**src/rtl/membus_pkg.sv**
```systemverilog
`default_nettype none
//------------------------------------------------------------------
// membus_pkg - shared widths and channel constants for the video memory bus
// Rev 1.0
//------------------------------------------------------------------
package membus_pkg;

  localparam int MEMBUS_DW      = 32;
  localparam int MEMBUS_BSW     = 4;
  localparam int MEMBUS_CH_HOST = 0;

  // Width of a channel index; never below 1 so a 2-channel bus still has a register.
  function automatic int membus_chw(input int num_masters);
    return (num_masters > 2) ? $clog2(num_masters) : 1;
  endfunction

endpackage
`default_nettype wire

```
**src/rtl/membus_arbiter_rr.sv**
```systemverilog
`default_nettype none
//------------------------------------------------------------------
// rr_arbiter - one-hot grant with host override and round-robin/fixed priority
// Rev 1.0
//------------------------------------------------------------------
module rr_arbiter
  import membus_pkg::*;
#(
  parameter int NUM_MASTERS = 4,
  parameter int RR_MODE     = 1
) (
  input  logic                   clk,
  input  logic                   rst,
  input  logic [NUM_MASTERS-1:0] req,
  output logic [NUM_MASTERS-1:0] grant
);

  localparam int CHW = membus_chw(NUM_MASTERS);

  logic [CHW-1:0]         rr_ptr;
  logic [CHW-1:0]         ptr_next;
  logic [NUM_MASTERS-1:0] cand;
  logic [NUM_MASTERS-1:0] upper;
  logic [NUM_MASTERS-1:0] cand_hi;
  logic [NUM_MASTERS-1:0] pick_hi;
  logic [NUM_MASTERS-1:0] pick_all;

  // Round-robin as two lowest-bit picks: candidates at/after rr_ptr first, else wrap.
  always_comb begin
    cand                 = req;
    cand[MEMBUS_CH_HOST] = 1'b0;
    for (int i = 0; i < NUM_MASTERS; i++) begin
      upper[i] = (CHW'(i) >= rr_ptr);
    end
    cand_hi  = cand & upper;
    pick_hi  = cand_hi & (-cand_hi);
    pick_all = cand & (-cand);
    grant    = '0;
    if (req[MEMBUS_CH_HOST]) begin
      grant[MEMBUS_CH_HOST] = 1'b1;
    end else if ((RR_MODE != 0) && (cand_hi != '0)) begin
      grant = pick_hi;
    end else begin
      grant = pick_all;
    end
  end

  always_comb begin
    ptr_next = rr_ptr;
    for (int i = 1; i < NUM_MASTERS; i++) begin
      if (grant[i]) begin
        ptr_next = (i == NUM_MASTERS - 1) ? CHW'(1) : CHW'(i + 1);
      end
    end
  end

  always_ff @(posedge clk or posedge rst) begin
    if (rst) begin
      rr_ptr <= CHW'(1);
    end else begin
      rr_ptr <= ptr_next;
    end
  end

endmodule
`default_nettype wire

```
**src/rtl/membus_arbiter.sv**
```systemverilog
`default_nettype none
//------------------------------------------------------------------
// membus_arbiter - N-master arbiter onto the 32-bit video memory bus with ack pipeline
// Rev 1.0
//------------------------------------------------------------------
module membus_arbiter
  import membus_pkg::*;
#(
  parameter int NUM_MASTERS = 4,
  parameter int ADDR_WIDTH  = 18,
  parameter int RD_LATENCY  = 1,
  parameter int RR_MODE     = 1
) (
  input  logic                              clk,
  input  logic                              rst,
  input  logic [NUM_MASTERS-1:0]            m_strobe,
  input  logic [NUM_MASTERS-1:0]            m_write,
  input  logic [NUM_MASTERS*ADDR_WIDTH-1:0] m_addr,
  input  logic [NUM_MASTERS*MEMBUS_DW-1:0]  m_wrdata,
  input  logic [NUM_MASTERS*MEMBUS_BSW-1:0] m_bytesel,
  output logic [NUM_MASTERS-1:0]            m_grant,
  output logic [NUM_MASTERS-1:0]            m_ack,
  output logic [MEMBUS_DW-1:0]              m_rddata,
  output logic                              s_strobe,
  output logic                              s_write,
  output logic [ADDR_WIDTH-1:0]             s_addr,
  output logic [MEMBUS_DW-1:0]              s_wrdata,
  output logic [MEMBUS_BSW-1:0]             s_bytesel,
  input  logic [MEMBUS_DW-1:0]              s_rddata
);

  logic [RD_LATENCY-1:0][NUM_MASTERS-1:0] ack_pipe;

  rr_arbiter #(
    .NUM_MASTERS (NUM_MASTERS),
    .RR_MODE     (RR_MODE)
  ) u_rr (
    .clk   (clk),
    .rst   (rst),
    .req   (m_strobe),
    .grant (m_grant)
  );

  // Only the granted channel reaches the slave; everything is zero when idle.
  always_comb begin
    s_write   = 1'b0;
    s_addr    = '0;
    s_wrdata  = '0;
    s_bytesel = '0;
    for (int i = 0; i < NUM_MASTERS; i++) begin
      if (m_grant[i]) begin
        s_write   = m_write[i];
        s_addr    = m_addr[i*ADDR_WIDTH +: ADDR_WIDTH];
        s_wrdata  = m_wrdata[i*MEMBUS_DW +: MEMBUS_DW];
        s_bytesel = m_bytesel[i*MEMBUS_BSW +: MEMBUS_BSW];
      end
    end
  end

  assign s_strobe = |m_strobe;

  // Reads and writes share one delay line so every grant returns exactly one ack.
  always_ff @(posedge clk or posedge rst) begin
    if (rst) begin
      ack_pipe <= '0;
    end else begin
      ack_pipe[0] <= m_grant;
      for (int j = 1; j < RD_LATENCY; j++) begin
        ack_pipe[j] <= ack_pipe[j-1];
      end
    end
  end

  assign m_ack    = ack_pipe[RD_LATENCY-1];
  assign m_rddata = s_rddata;

endmodule
`default_nettype wire

```
**config.mk**
```make
export PLATFORM = asap7
export DESIGN_NAME = membus_arbiter
export DESIGN_NICKNAME = d
export VERILOG_FILES = /design/src/rtl/membus_pkg.sv /design/src/rtl/membus_arbiter_rr.sv /design/src/rtl/membus_arbiter.sv
export SDC_FILE = /design/constraint.sdc
export NUM_CORES = 1
export LEC_CHECK = 0
export BUFFER_PORTS_ARGS = -buffer_cell BUFx3_ASAP7_75t_R
export CAP_MARGIN = 5
export CORE_MARGIN = 1.5
export CORE_UTILIZATION = 37
export CORNER = BC
export CTS_CLUSTER_SIZE = 30
export DETAILED_ROUTE_END_ITERATION = 6
export HOLD_SLACK_MARGIN = 6.0
export PLACE_DENSITY = 0.89
export SYNTH_ARGS = -nofsm -noshare
export SYNTH_HDL_FRONTEND = slang
export SYNTH_SLANG_ARGS = --single-unit
```
**constraint.sdc**
```tcl
# times in ps, capacitances in fF
create_clock -name clk -period 360 [get_ports clk]
set_input_delay 36 -clock clk [delete_from_list [all_inputs] [get_ports clk]]
set_output_delay 36 -clock clk [all_outputs]
set_load 5 [all_outputs]
```
==> metrics.md, run 1 <==
| Metric | Value |
|---|---|
| Result of the run | `completed` |
| Number of clock buffers inserted by TritonCTS | `3` |
| Antenna cell count | `0` |
| Data arrival time of the critical path | `269 ps` |
| Global-route congestion overflow total | `0` |
| CP startpoint kind | `flip-flop` |
| WL per Instance | `2.729 um` |
| Clock tree skew after final layout | `1.359 ps` |
| Detailed-routed wire length on M3 | `595 um` |
| RSZ-0062 raised after global routing | `false` |
| Relative slew margins | `59.07%` |
| Maximum vdd drop | `1.869 mV` |
| Path type of the worst min-delay path | `in2async` |
| Vias | `4020` |
| Synthesized area per cell | `0.1316 um2` |
| Clock tree from TritonCTS | `done` |
| Maximum count of clock buffers along a single path | `2` |
| M4 routed WL | `257 um` |
| Hold-fix buffers, CTS | `0` |
| HPWL after detailed placement | `1.326 mm` |
| Number of instances in the synthesized netlist | `258` |
| Data required time of the worst path | `324 ps` |
| Starting density of the core | `37.60%` |
| Total GRT Usage | `11.03%` |
| Count of max-cap constraint violations | `0` |
| Core region area | `90.32 um2` |
| Critical path class | `reg2out` |
| Die area | `158.2 um2` |
| Area taken by flip-flops and latches | `2.274 um2` |
| Number of global-route vias before repair | `4062` |
| Final Critical Period | `304.6 ps` |
| Number of library cell types mapped by synthesis | `19` |
| Die Span X | `12.58 um` |
| # resized after CTS | `0` |
| Vertical extent of the die | `12.58 um` |
| Core occupancy in the finished layout | `62.36%` |
| Area of the multi-input gates | `25.41 um2` |
| Final critical-path share of the clock period | `84.61%` |
| Std-Cell Rows | `35` |
| Dominant cell type by area after synthesis | `AO211x2_ASAP7_75t_R` |
| Post-DR vias/cell | `7.115` |
| Mapped Area | `33.96 um2` |
| Fillers | `474` |
| Flip-flop and latch count after synthesis | `6` |
| Antenna viol nets, final | `0` |
| Length in cells of the worst reg-to-reg path | `5` |
| Proportion of netlist area held by the largest area contributor | `37.78%` |
| Iter 0 DRT Violations | `102` |
| Overall Power | `431.1 uW` |
| CP max FO | `30` |
| Achievable Freq | `3283 MHz` |
| Largest cells by area after synthesis | `AO211x2_ASAP7_75t_R 38%, AO32x1_ASAP7_75t_R 19%, AND2x2_ASAP7_75t_R 15%, BUFx2_ASAP7_75t_R 11%, DFFASRHQNx1_ASAP7_75t_R 6.7%` |
| Finish-stage setup viols | `0` |
| Final TNS setup | `0 ps` |
| Worst Slack Setup Final | `55.39 ps` |
| Share of the yosys chip area belonging to registers | `6.698%` |
| Final routed wirelength across all metal layers | `1.542 mm` |
| Leak pwr | `0.03343 uW` |
| Number of nets in the finished design | `755` |
| Setup Fix Bufs, Post-CTS | `0` |
| DRC viols | `0` |
| Slew at the pin with the worst max-slew slack | `131.0 ps` |
| Maximum number of pins on one net before global-route repair | `60` |
| Fraction of final layout cells with drive strength greater than 1 | `83.64%` |
| Max-slew violation total from the final report | `0` |
| Number of search-and-repair iterations in the first detailed-routing pass | `4` |
| Final hold violation count | `0` |
| Critical path capture point type | `output pin` |
| Total number of H-tree levels | `1` |
| Clock-pin slew of the registers on the worst-case setup and hold paths | `10 ps` |
| Routed length on M2 | `418 um` |
| Latest clock arrival within the worst-skew pair | `27 ps` |
| Clock root buffer | `BUFx2_ASAP7_75t_R` |
| Input/output buffers | `289` |
| First-pass GRT wire length | `2.259 mm` |
| Pre-CTS WS | `95.07 ps` |
| Clock tree sinks | `6` |
| Area growth from synthesis to layout | `65.86%` |
| Count of synthesis-stage warnings from yosys | `1` |
| Pwr dens | `7655 nW/um2` |
| IO Pins | `354` |
| Global placer's final weighted congestion | `0.5877` |
## layout by cell type, fill, tap and decap left out
cell type	n
BUFx2_ASAP7_75t_R	3
AOI21x1_ASAP7_75t_R	2
BUFx3_ASAP7_75t_R	292
AO32x1_ASAP7_75t_R	55
BUFx6f_ASAP7_75t_R	1
TIEHIx1_ASAP7_75t_R	6
OA211x2_ASAP7_75t_R	2
INVx1_ASAP7_75t_R	7
AO21x1_ASAP7_75t_R	1
AND2x2_ASAP7_75t_R	58
INVx2_ASAP7_75t_R	2
OR4x1_ASAP7_75t_R	1
AO211x2_ASAP7_75t_R	55
OA33x2_ASAP7_75t_R	1
NOR2x1_ASAP7_75t_R	1
OAI21x1_ASAP7_75t_R	1
OR3x1_ASAP7_75t_R	1
DFFASRHQNx1_ASAP7_75t_R	6
## path summary, 6_finish.rpt
kind,slack (ps),from,to
max in group asynchronous,323,rst,u_rr.rr_ptr[0]
min in group clk,42,m_strobe[3],u_rr.rr_ptr[1]
worst max register to register,133,u_rr.rr_ptr[0],u_rr.rr_ptr[0]
worst max-delay path,55,u_rr.rr_ptr[0],s_wrdata[31]
worst min-delay path,14,rst,m_ack[3]
worst min register to register,66,u_rr.rr_ptr[1],u_rr.rr_ptr[1]
## worst max-delay path, cell delays in order (launching register included)
cell and delay (ps):
DFFASRHQNx1_ASAP7_75t_R 51, AO21x1_ASAP7_75t_R 18, OAI21x1_ASAP7_75t_R 42, BUFx3_ASAP7_75t_R 42
AO32x1_ASAP7_75t_R 34, AO211x2_ASAP7_75t_R 17, BUFx3_ASAP7_75t_R 16
## routing by layer
metal	global-route usage, %	up-vias
M5	10.23	18
M6	0.8497	4
M2	18.66	1839
M7	0	-
M1	-	1458
M4	7.613	252
M3	18.43	449
## metrics by stage
| step | instance area, um2 | hold WS [ps] | instances |
|---|---|---|---|
| 2_1_floorplan | 34.18 | 26.03 | 263 |
| 3_3_place_gp | 56.10 | 43.71 | 562 |
| 3_5_place_dp | 56.10 | 43.72 | 562 |
| 4_1_cts | 56.32 | 14.10 | 565 |
| 5_1_grt | 56.32 | 14.21 | 565 |
| 6_report | 56.32 | 13.83 | 565 |
## layout make-up
type	instances	share of cell area [%]
Timing Repair Buffer	293	45.61
Multi-Input combinational cell	178	45.12
Sequential cell	6	4.038
Tap cell	70	3.624
Inverter	9	0.7507
Tie cell	6	0.4660
Clock buffer	3	0.3883
## power by group
group / switching (uW) / internal [uW]
Sequential: 4.73 / 27.1
Clock: 9.22 / 11.1
Combinational: 182 / 197
Total: 196 / 235
## logic make-up (layout without fill, tap and decap cells)
logic type             Yosys count  count (layout)  share of synthesized area, %
buffers and inverters           73             305                         18.33
other                            1               6                        0.1288
flip-flops                       6               6                         6.698
AO/OA/AOI/OAI                  117             117                         59.08
AND/OR/NAND/NOR                 61              61                         15.76
## sequential cells by signal, summed over array words and instances, names as in the netlist
name / flops
m_ack: 4
u_rr.rr_ptr: 2
## Yosys cell counts, drive strengths merged
master	number
OA33	1
NOR2	1
BUF	64
AO211	55
AOI21	2
OAI21	1
TIEHI	1
INV	9
DFFASRHQN	6
AO21	1
AO32	55
OA211	2
OR4	1
AND2	58
OR3	1
Power figures use the tool's default switching activity.
==> run 2, diff against run 1 <==
--- a/config.mk
+++ b/config.mk
@@ -5,15 +5,16 @@
 export SDC_FILE = /design/constraint.sdc
 export NUM_CORES = 1
 export LEC_CHECK = 0
+export ABC_AREA = 1
 export BUFFER_PORTS_ARGS = -buffer_cell BUFx3_ASAP7_75t_R
 export CAP_MARGIN = 5
 export CORE_MARGIN = 1.5
-export CORE_UTILIZATION = 37
+export CORE_UTILIZATION = 33
 export CORNER = BC
 export CTS_CLUSTER_SIZE = 30
 export DETAILED_ROUTE_END_ITERATION = 6
 export HOLD_SLACK_MARGIN = 6.0
-export PLACE_DENSITY = 0.89
+export PLACE_DENSITY = 0.8
 export SYNTH_ARGS = -nofsm -noshare
 export SYNTH_HDL_FRONTEND = slang
 export SYNTH_SLANG_ARGS = --single-unit
==> constraint.sdc (replaced) <==
# times in ps, capacitances in fF
create_clock -name clk -period 280 [get_ports clk]
set_input_delay 28 -clock clk [delete_from_list [all_inputs] [get_ports clk]]
set_output_delay 28 -clock clk [all_outputs]
set_load 5 [all_outputs]
==> metrics.md, run 2 <==
| Metric | Value |
|---|---|
| Commonest cells after routing, fill and taps aside | `295 x BUFx3_ASAP7_75t_R, 114 x NAND2x1_ASAP7_75t_R, 58 x AOI21x1_ASAP7_75t_R` |
| Number of search-and-repair iterations in the first detailed-routing pass | `3 (-1)` |
| Core region area | `113.7 um2 (+26%)` |
| Final TNS setup | `0 ps (unchanged)` |
| M4 routed WL | `240 um (-6.6%)` |
| Max-slew violation total from the final report | `0 (unchanged)` |
| Largest cells by area after synthesis | `NAND2x1_ASAP7_75t_R 26%, NAND3x1_ASAP7_75t_R 23%, AOI21x1_ASAP7_75t_R 17%, AND2x2_ASAP7_75t_R 12%, BUFx2_ASAP7_75t_R 9.0%` |
| Flip-flop count of the largest register, all copies and words added | `4 (unchanged)` |
| Mapped Area | `38.77 um2 (+14%)` |
| Final critical-path share of the clock period | `91.71%` |
| Final Critical Period | `256.8 ps` |
| Flip-flop and latch count after synthesis | `6 (unchanged)` |
| Global-route congestion overflow total | `0 (unchanged)` |
| Clock root buffer | `BUFx4_ASAP7_75t_R` |
| Number of library cell types mapped by synthesis | `14 (-5)` |
| Clock-pin slew of the registers on the worst-case setup and hold paths | `8 ps (-2 ps)` |
| Number of instances in the synthesized netlist | `366 (+42%)` |
| Antenna cell count | `0 (unchanged)` |
| Dominant cell type by area after synthesis | `NAND2x1_ASAP7_75t_R` |
| Result of the run | `completed` |
| Leak pwr | `0.04560 uW (+36%)` |
| Final routed wirelength across all metal layers | `1.534 mm (-0.52%)` |
| Clock tree skew after final layout | `0.3649 ps (-0.9938 ps)` |
| Maximum number of pins on one net before global-route repair | `59 (-1.7%)` |
| Worst flop-to-flop path startpoint | `u_rr.rr_ptr[1]` |
| Pwr dens | `10770 nW/um2 (+41%)` |
| Path type of the worst min-delay path | `in2async` |
| Critical path class | `reg2out` |
| Synthesized area per cell | `0.1059 um2 (-20%)` |
| Std-Cell Rows | `39 (+11%)` |
| HPWL after detailed placement | `1.395 mm (+5.2%)` |
| Proportion of netlist area held by the largest area contributor | `25.72% (-12 points)` |
| CP max FO | `19 (-37%)` |
| Die Span X | `13.84 um (+10%)` |
| Total number of H-tree levels | `1 (unchanged)` |
| Input/output buffers | `289 (unchanged)` |
| Clock tree sinks | `6 (unchanged)` |
| Internal reg-to-reg setup slack | `100 ps (-33 ps)` |
| Maximum vdd drop | `4.144 mV (+120%)` |
| Share of the yosys chip area belonging to registers | `5.867% (-0.83 points)` |
| Post-synth top cells | `114 x NAND2x1_ASAP7_75t_R, 58 x AOI21x1_ASAP7_75t_R, 55 x AND2x2_ASAP7_75t_R, 55 x NAND3x1_ASAP7_75t_R, 48 x BUFx2_ASAP7_75t_R` |
| Area growth from synthesis to layout | `64.42%` |
| Async set-or-reset flop fraction in the synthesized netlist | `100.0% (unchanged)` |
| Count of max-cap constraint violations | `0 (unchanged)` |
| Die area | `191.5 um2 (+21%)` |
| Number of nets in the finished design | `879 (+16%)` |
| RSZ-0062 raised after global routing | `false` |
| Clock tree from TritonCTS | `done` |
| Data required time of the worst path | `252 ps (-72 ps)` |
| Length in cells of the worst reg-to-reg path | `6 (+1)` |
| Most instantiated library cell after synthesis | `NAND2x1_ASAP7_75t_R` |
| Achievable Freq | `3894 MHz` |
| Latest clock arrival within the worst-skew pair | `33 ps (+6 ps)` |
| Vias | `4225 (+5.1%)` |
| Final hold violation count | `0 (unchanged)` |
| Total GRT Usage | `9.212% (-1.8 points)` |
| Fraction of final layout cells with drive strength greater than 1 | `58.64% (-25 points)` |
| Count of synthesis-stage warnings from yosys | `1 (unchanged)` |
| CP startpoint kind | `flip-flop` |
| Antenna viol nets, final | `0 (unchanged)` |
| Routed length on M2 | `448 um (+7.2%)` |
| DRC viols | `0 (unchanged)` |
| Relative slew margins | `67.11% (+8.0 points)` |
| IO Pins | `354 (unchanged)` |
| Iter 0 DRT Violations | `37 (-64%)` |
| Post-DR vias/cell | `6.062 (-15%)` |
| Most common cell after layout, fill and taps aside | `BUFx3_ASAP7_75t_R` |
| Slew at the pin with the worst max-slew slack | `105.3 ps (-25.73 ps)` |
| Global placer's final weighted congestion | `0.5725 (-2.6%)` |
| Core occupancy in the finished layout | `56.05% (-6.3 points)` |
| Number of global-route vias before repair | `4352 (+7.1%)` |
| Data arrival time of the critical path | `229 ps (-40 ps)` |
| Critical path capture point type | `output pin` |
| Starting density of the core | `34.09% (-3.5 points)` |
| Finish-stage setup viols | `0 (unchanged)` |
| First-pass GRT wire length | `2.289 mm (+1.3%)` |
| Destination of the worst register-to-register timing path | `u_rr.rr_ptr[0]` |
| WL per Instance | `2.201 um (-19%)` |
| Detailed-routed wire length on M3 | `586 um (-1.5%)` |
| Vertical extent of the die | `13.84 um (+10%)` |
| Maximum count of clock buffers along a single path | `2 (unchanged)` |
| Leading register cell type out of synthesis | `DFFASRHQNx1_ASAP7_75t_R` |
| Number of clock buffers inserted by TritonCTS | `3 (unchanged)` |
-- run 2: changes by cell type in the layout (fill, tap and decap cells not counted), sizes merged, moves of 9 or more --
cell,before,now
AO211,55,0
NAND2,0,114
AOI21,2,58
NAND3,0,55
BUF,296,305
AO32,55,0
-- run 2: worst max-delay path, cell delays in order, from the launching register on --
cell                     delay (ps)
DFFASRHQNx1_ASAP7_75t_R          51
OAI21x1_ASAP7_75t_R              18
NAND2x1_ASAP7_75t_R              13
NOR2x2_ASAP7_75t_R               29
BUFx6f_ASAP7_75t_R               29
NAND2x1_ASAP7_75t_R              12
NAND3x1_ASAP7_75t_R              15
BUFx3_ASAP7_75t_R                19
-- run 2: worst max path at each step --
| stage | start | end | slack (ps) | cells past startpoint |
|---|---|---|---|---|
| final | u_rr.rr_ptr[1] | s_wrdata[17] | 23 | 7 |
| after global routing | u_rr.rr_ptr[1] | s_wrdata[28] | 15 | 7 |
| after CTS | u_rr.rr_ptr[1] | s_wrdata[0] | 26 | 7 |
| after detailed placement | u_rr.rr_ptr[1] | s_wrdata[25] | 62 | 7 |
| after global placement | u_rr.rr_ptr[1] | s_wrdata[8] | 65 | 7 |
| after floorplan | u_rr.rr_ptr[1] | s_addr[0] | 90 | 7 |
-- run 2: metal layers --
metal  track usage (%)  share of wire, %  vias up
M7                   0                 0        -
M6               1.182               1.4        0
M5               7.862                15       24
M4               5.636                16      217
M3               15.55                38      391
M2               16.39                29     1946
M1                   -                 -     1647
-- run 2: final cells by class --
class	instances	area [um2]
tap	78	2.274
sequential	6	2.274
inverter	10	0.4374
tie	6	0.2624
multi-input combinational	292	31.43
fill	618	49.98
clock buffer	3	0.3062
timing repair buffer	302	26.75
-- run 2: power breakdown --
group / switching, uW / internal, uW / leakage, uW
combinational: 334 / 269 / 0.0447
clock: 10.7 / 25.4 / 0.000228
sequential: 8.07 / 39.2 / 0.000684
total: 353 / 334 / 0.0456
-- run 2: stage by stage --
stage | area, um2 | total power (uW) | setup WS, ps | instances | hold WS, ps
5_1_grt | 63.74 | 713.2 | 15.26 | 697 | 13.24
3_3_place_gp | 63.36 | 651.2 | 65.34 | 693 | 35.86
6_report | 63.74 | 686.8 | 23.22 | 697 | 11.96
4_1_cts | 63.74 | 693.4 | 26.44 | 697 | 12.41
2_1_floorplan | 38.99 | 445.4 | 90.06 | 371 | 18.03
3_5_place_dp | 63.36 | 655.9 | 62.32 | 693 | 35.95
-- run 2: timing repair --
item | in CTS | in global routing
setup buffers | 0 | 0
endpoints found under the hold margin | 6 | 0
resized for setup | 0 | 0
hold buffers | 1 | 0
-- run 2: cell families (layout without fill, tap and decap cells) --
family / Yosys count / in the layout / synth area share, %
simple gates: 232 / 232 / 62.73
buf+inv: 67 / 315 / 13.24
compound gates: 60 / 60 / 18.05
flops: 6 / 6 / 5.867
other cells: 1 / 6 / 0.1128
==> run 3, diff against run 2 <==
--- a/config.mk
+++ b/config.mk
@@ -15,6 +15,7 @@
 export DETAILED_ROUTE_END_ITERATION = 6
 export HOLD_SLACK_MARGIN = 6.0
 export PLACE_DENSITY = 0.8
+export RECOVER_POWER = 100
 export SYNTH_ARGS = -nofsm -noshare
 export SYNTH_HDL_FRONTEND = slang
 export SYNTH_SLANG_ARGS = --single-unit
==> metrics.md, run 3 (synthesis results as in run 2) <==
| Metric | Value |
|---|---|
| HPWL after detailed placement | `1.395 mm (unchanged)` |
| Input/output buffers | `289 (unchanged)` |
| Clock root buffer | `BUFx4_ASAP7_75t_R` |
| Final critical-path share of the clock period | `93.06% (+1.3 points)` |
| Number of global-route vias before repair | `4352 (unchanged)` |
| Worst Slack Setup Final | `19.44 ps (-3.775 ps)` |
| Starting density of the core | `34.09% (unchanged)` |
| Maximum count of clock buffers along a single path | `2 (unchanged)` |
| Die Span X | `13.84 um (unchanged)` |
| Sequential Power Share | `7.2% (+0.3 points)` |
| Global-route congestion overflow total | `0 (unchanged)` |
| Antenna viol nets, final | `0 (unchanged)` |
| Final Critical Period | `260.6 ps (+3.775 ps)` |
| Final hold violation count | `0 (unchanged)` |
| Clock tree sinks | `6 (unchanged)` |
| Max-slew violation total from the final report | `0 (unchanged)` |
| Final routed wirelength across all metal layers | `1.539 mm (+0.33%)` |
| Critical path class | `reg2out` |
| Post-DR vias/cell | `6.089 (+0.45%)` |
| Most common cell after layout, fill and taps aside | `BUFx3_ASAP7_75t_R` |
| Global placer's final weighted congestion | `0.5725 (unchanged)` |
| Commonest cells after routing, fill and taps aside | `232 x BUFx3_ASAP7_75t_R, 114 x NAND2x1_ASAP7_75t_R, 65 x BUFx2_ASAP7_75t_R` |
| RSZ-0062 raised after global routing | `false` |
| CP max FO | `19 (unchanged)` |
| Die area | `191.5 um2 (unchanged)` |
| First-pass GRT wire length | `2.289 mm (unchanged)` |
| Finish-stage setup viols | `0 (unchanged)` |
| Clock tree skew after final layout | `0.3792 ps (+0.01421 ps)` |
| Total GRT Usage | `9.212% (unchanged)` |
| Power dissipated by switching net loads | `350.6 uW (-0.74%)` |
| Iter 0 DRT Violations | `36 (-2.7%)` |
| Latest clock arrival within the worst-skew pair | `33 ps (about the same)` |
| CP startpoint kind | `flip-flop` |
| Count of max-cap constraint violations | `0 (unchanged)` |
| Clock tree from TritonCTS | `done` |
| WL per Instance | `2.208 um (+0.33%)` |
| Final TNS setup | `0 ps (unchanged)` |
| Leak pwr | `0.04411 uW (-3.3%)` |
| Slew at the pin with the worst max-slew slack | `151.0 ps (+45.79 ps)` |
| Design internal power | `307.4 uW (-7.8%)` |
| IO Pins | `354 (unchanged)` |
| Pwr dens | `10490 nW/um2 (-2.7%)` |
| Fraction of final layout cells with drive strength greater than 1 | `58.64% (unchanged)` |
| Critical path capture point type | `output pin` |
| DRC viols | `0 (unchanged)` |
| Number of search-and-repair iterations in the first detailed-routing pass | `3 (unchanged)` |
| Setup Fix Bufs, Post-CTS | `0 (unchanged)` |
| Clock-pin slew of the registers on the worst-case setup and hold paths | `8 ps (about the same)` |
| Relative slew margins | `52.80% (-14 points)` |
| Pre-CTS WS | `62.32 ps (unchanged)` |
| Path type of the worst min-delay path | `in2async` |
| Maximum vdd drop | `4.066 mV (-1.9%)` |
| Part of the power in combinational logic | `87.3% (-0.6 points)` |
| Number of clock buffers inserted by TritonCTS | `3 (unchanged)` |
| Vias | `4244 (+0.45%)` |
| Result of the run | `completed` |
| Achievable Freq | `3838 MHz (-1.4%)` |
| Antenna cell count | `0 (unchanged)` |
| Maximum number of pins on one net before global-route repair | `59 (unchanged)` |
| Total number of H-tree levels | `1 (unchanged)` |
| Data required time of the worst path | `252 ps (about the same)` |
| Core region area | `113.7 um2 (unchanged)` |
| Area growth from synthesis to layout | `61.87%` |
| Placed Area | `63.36 um2 (unchanged)` |
| Portion of total power attributed to the clock network | `5.5% (+0.2 points)` |
| Vertical extent of the die | `13.84 um (unchanged)` |
| Cell area after layout | `62.75 um2 (-1.6%)` |
| Number of nets in the finished design | `879 (unchanged)` |
| Net switching fraction of the power | `53.28% (+1.9 points)` |
| Std-Cell Rows | `39 (unchanged)` |
| Data arrival time of the critical path | `233 ps (+4 ps)` |
| Flip-flop count of the largest register, all copies and words added | `4 (unchanged)` |
run 3: changes by cell type in the layout (fill, tap and decap cells not counted):
cell / change
BUFx2_ASAP7_75t_R: +64
BUFx6f_ASAP7_75t_R: -1
BUFx3_ASAP7_75t_R: -63
run 3: per-layer routing:
metal,share of wire (%),wire (um),vias up,track usage [%]
M6,1.4,22,0,1.182
M5,15,231,24,7.862
M3,39,598,388,15.55
M1,-,-,1647,-
M2,29,449,1966,16.39
M7,0,0,-,0
M4,16,239,219,5.636
run 3: timing repair:
| item | 4_1_cts | 5_1_grt |
|---|---|---|
| hold buffers | 1 | 0 |
| endpoints found under the hold margin | 6 | 0 |
| resized for setup | 0 | 0 |
run 3: area by class of cell:
cell class / count / area [um2]
clock buffers: 3 / 0.3062
fillers: 651 / 50.97
inverters: 10 / 0.4374
multi-input cells: 292 / 31.43
flip-flops and latches: 6 / 2.274
well taps: 78 / 2.274
tie cells: 6 / 0.2624
repair buffers: 302 / 25.76
run 3: metrics by stage:
step / utilization, % / hold WS, ps / power [uW] / cells
after floorplan: - / 18.03 / 445.4 / 371
after global placement: 55.72 / 35.86 / 651.2 / 693
after detailed placement: 55.72 / 35.95 / 655.9 / 693
after CTS: 56.05 / 12.41 / 693.4 / 697
after global routing: 55.18 / 14.04 / 683.9 / 697
final: 55.18 / 12.75 / 658.0 / 697
run 3: worst max-delay path, cell delays in order (launching register included):
cell and delay [ps]:
DFFASRHQNx1_ASAP7_75t_R 51, OAI21x1_ASAP7_75t_R 18, NAND2x1_ASAP7_75t_R 13, NOR2x2_ASAP7_75t_R 29
BUFx6f_ASAP7_75t_R 28, NAND2x1_ASAP7_75t_R 12, NAND3x1_ASAP7_75t_R 14, BUFx2_ASAP7_75t_R 21
run 3: final timing paths:
path | startpoint | endpoint | slack, ps | depth (start not counted)
min in group clk | m_strobe[2] | m_ack[2] | 36 | 3
worst max-delay path | u_rr.rr_ptr[1] | s_wrdata[17] | 19 | 7
max in group asynchronous | rst | u_rr.rr_ptr[0] | 244 | 3
worst min register to register | u_rr.rr_ptr[0] | u_rr.rr_ptr[0] | 44 | 1
worst min-delay path | rst | m_ack[0] | 13 | 3
worst max register to register | u_rr.rr_ptr[1] | u_rr.rr_ptr[0] | 92 | 6
run 3: power groups by stage:
stage	registers [uW]	clock network [uW]	logic (uW)
6_report	47.2	36.2	575
5_1_grt	48.3	37.8	598
4_1_cts	47.2	36.6	610
3_5_place_dp	47.7	0	608
3_3_place_gp	47.4	0	604
2_1_floorplan	47.1	0	398
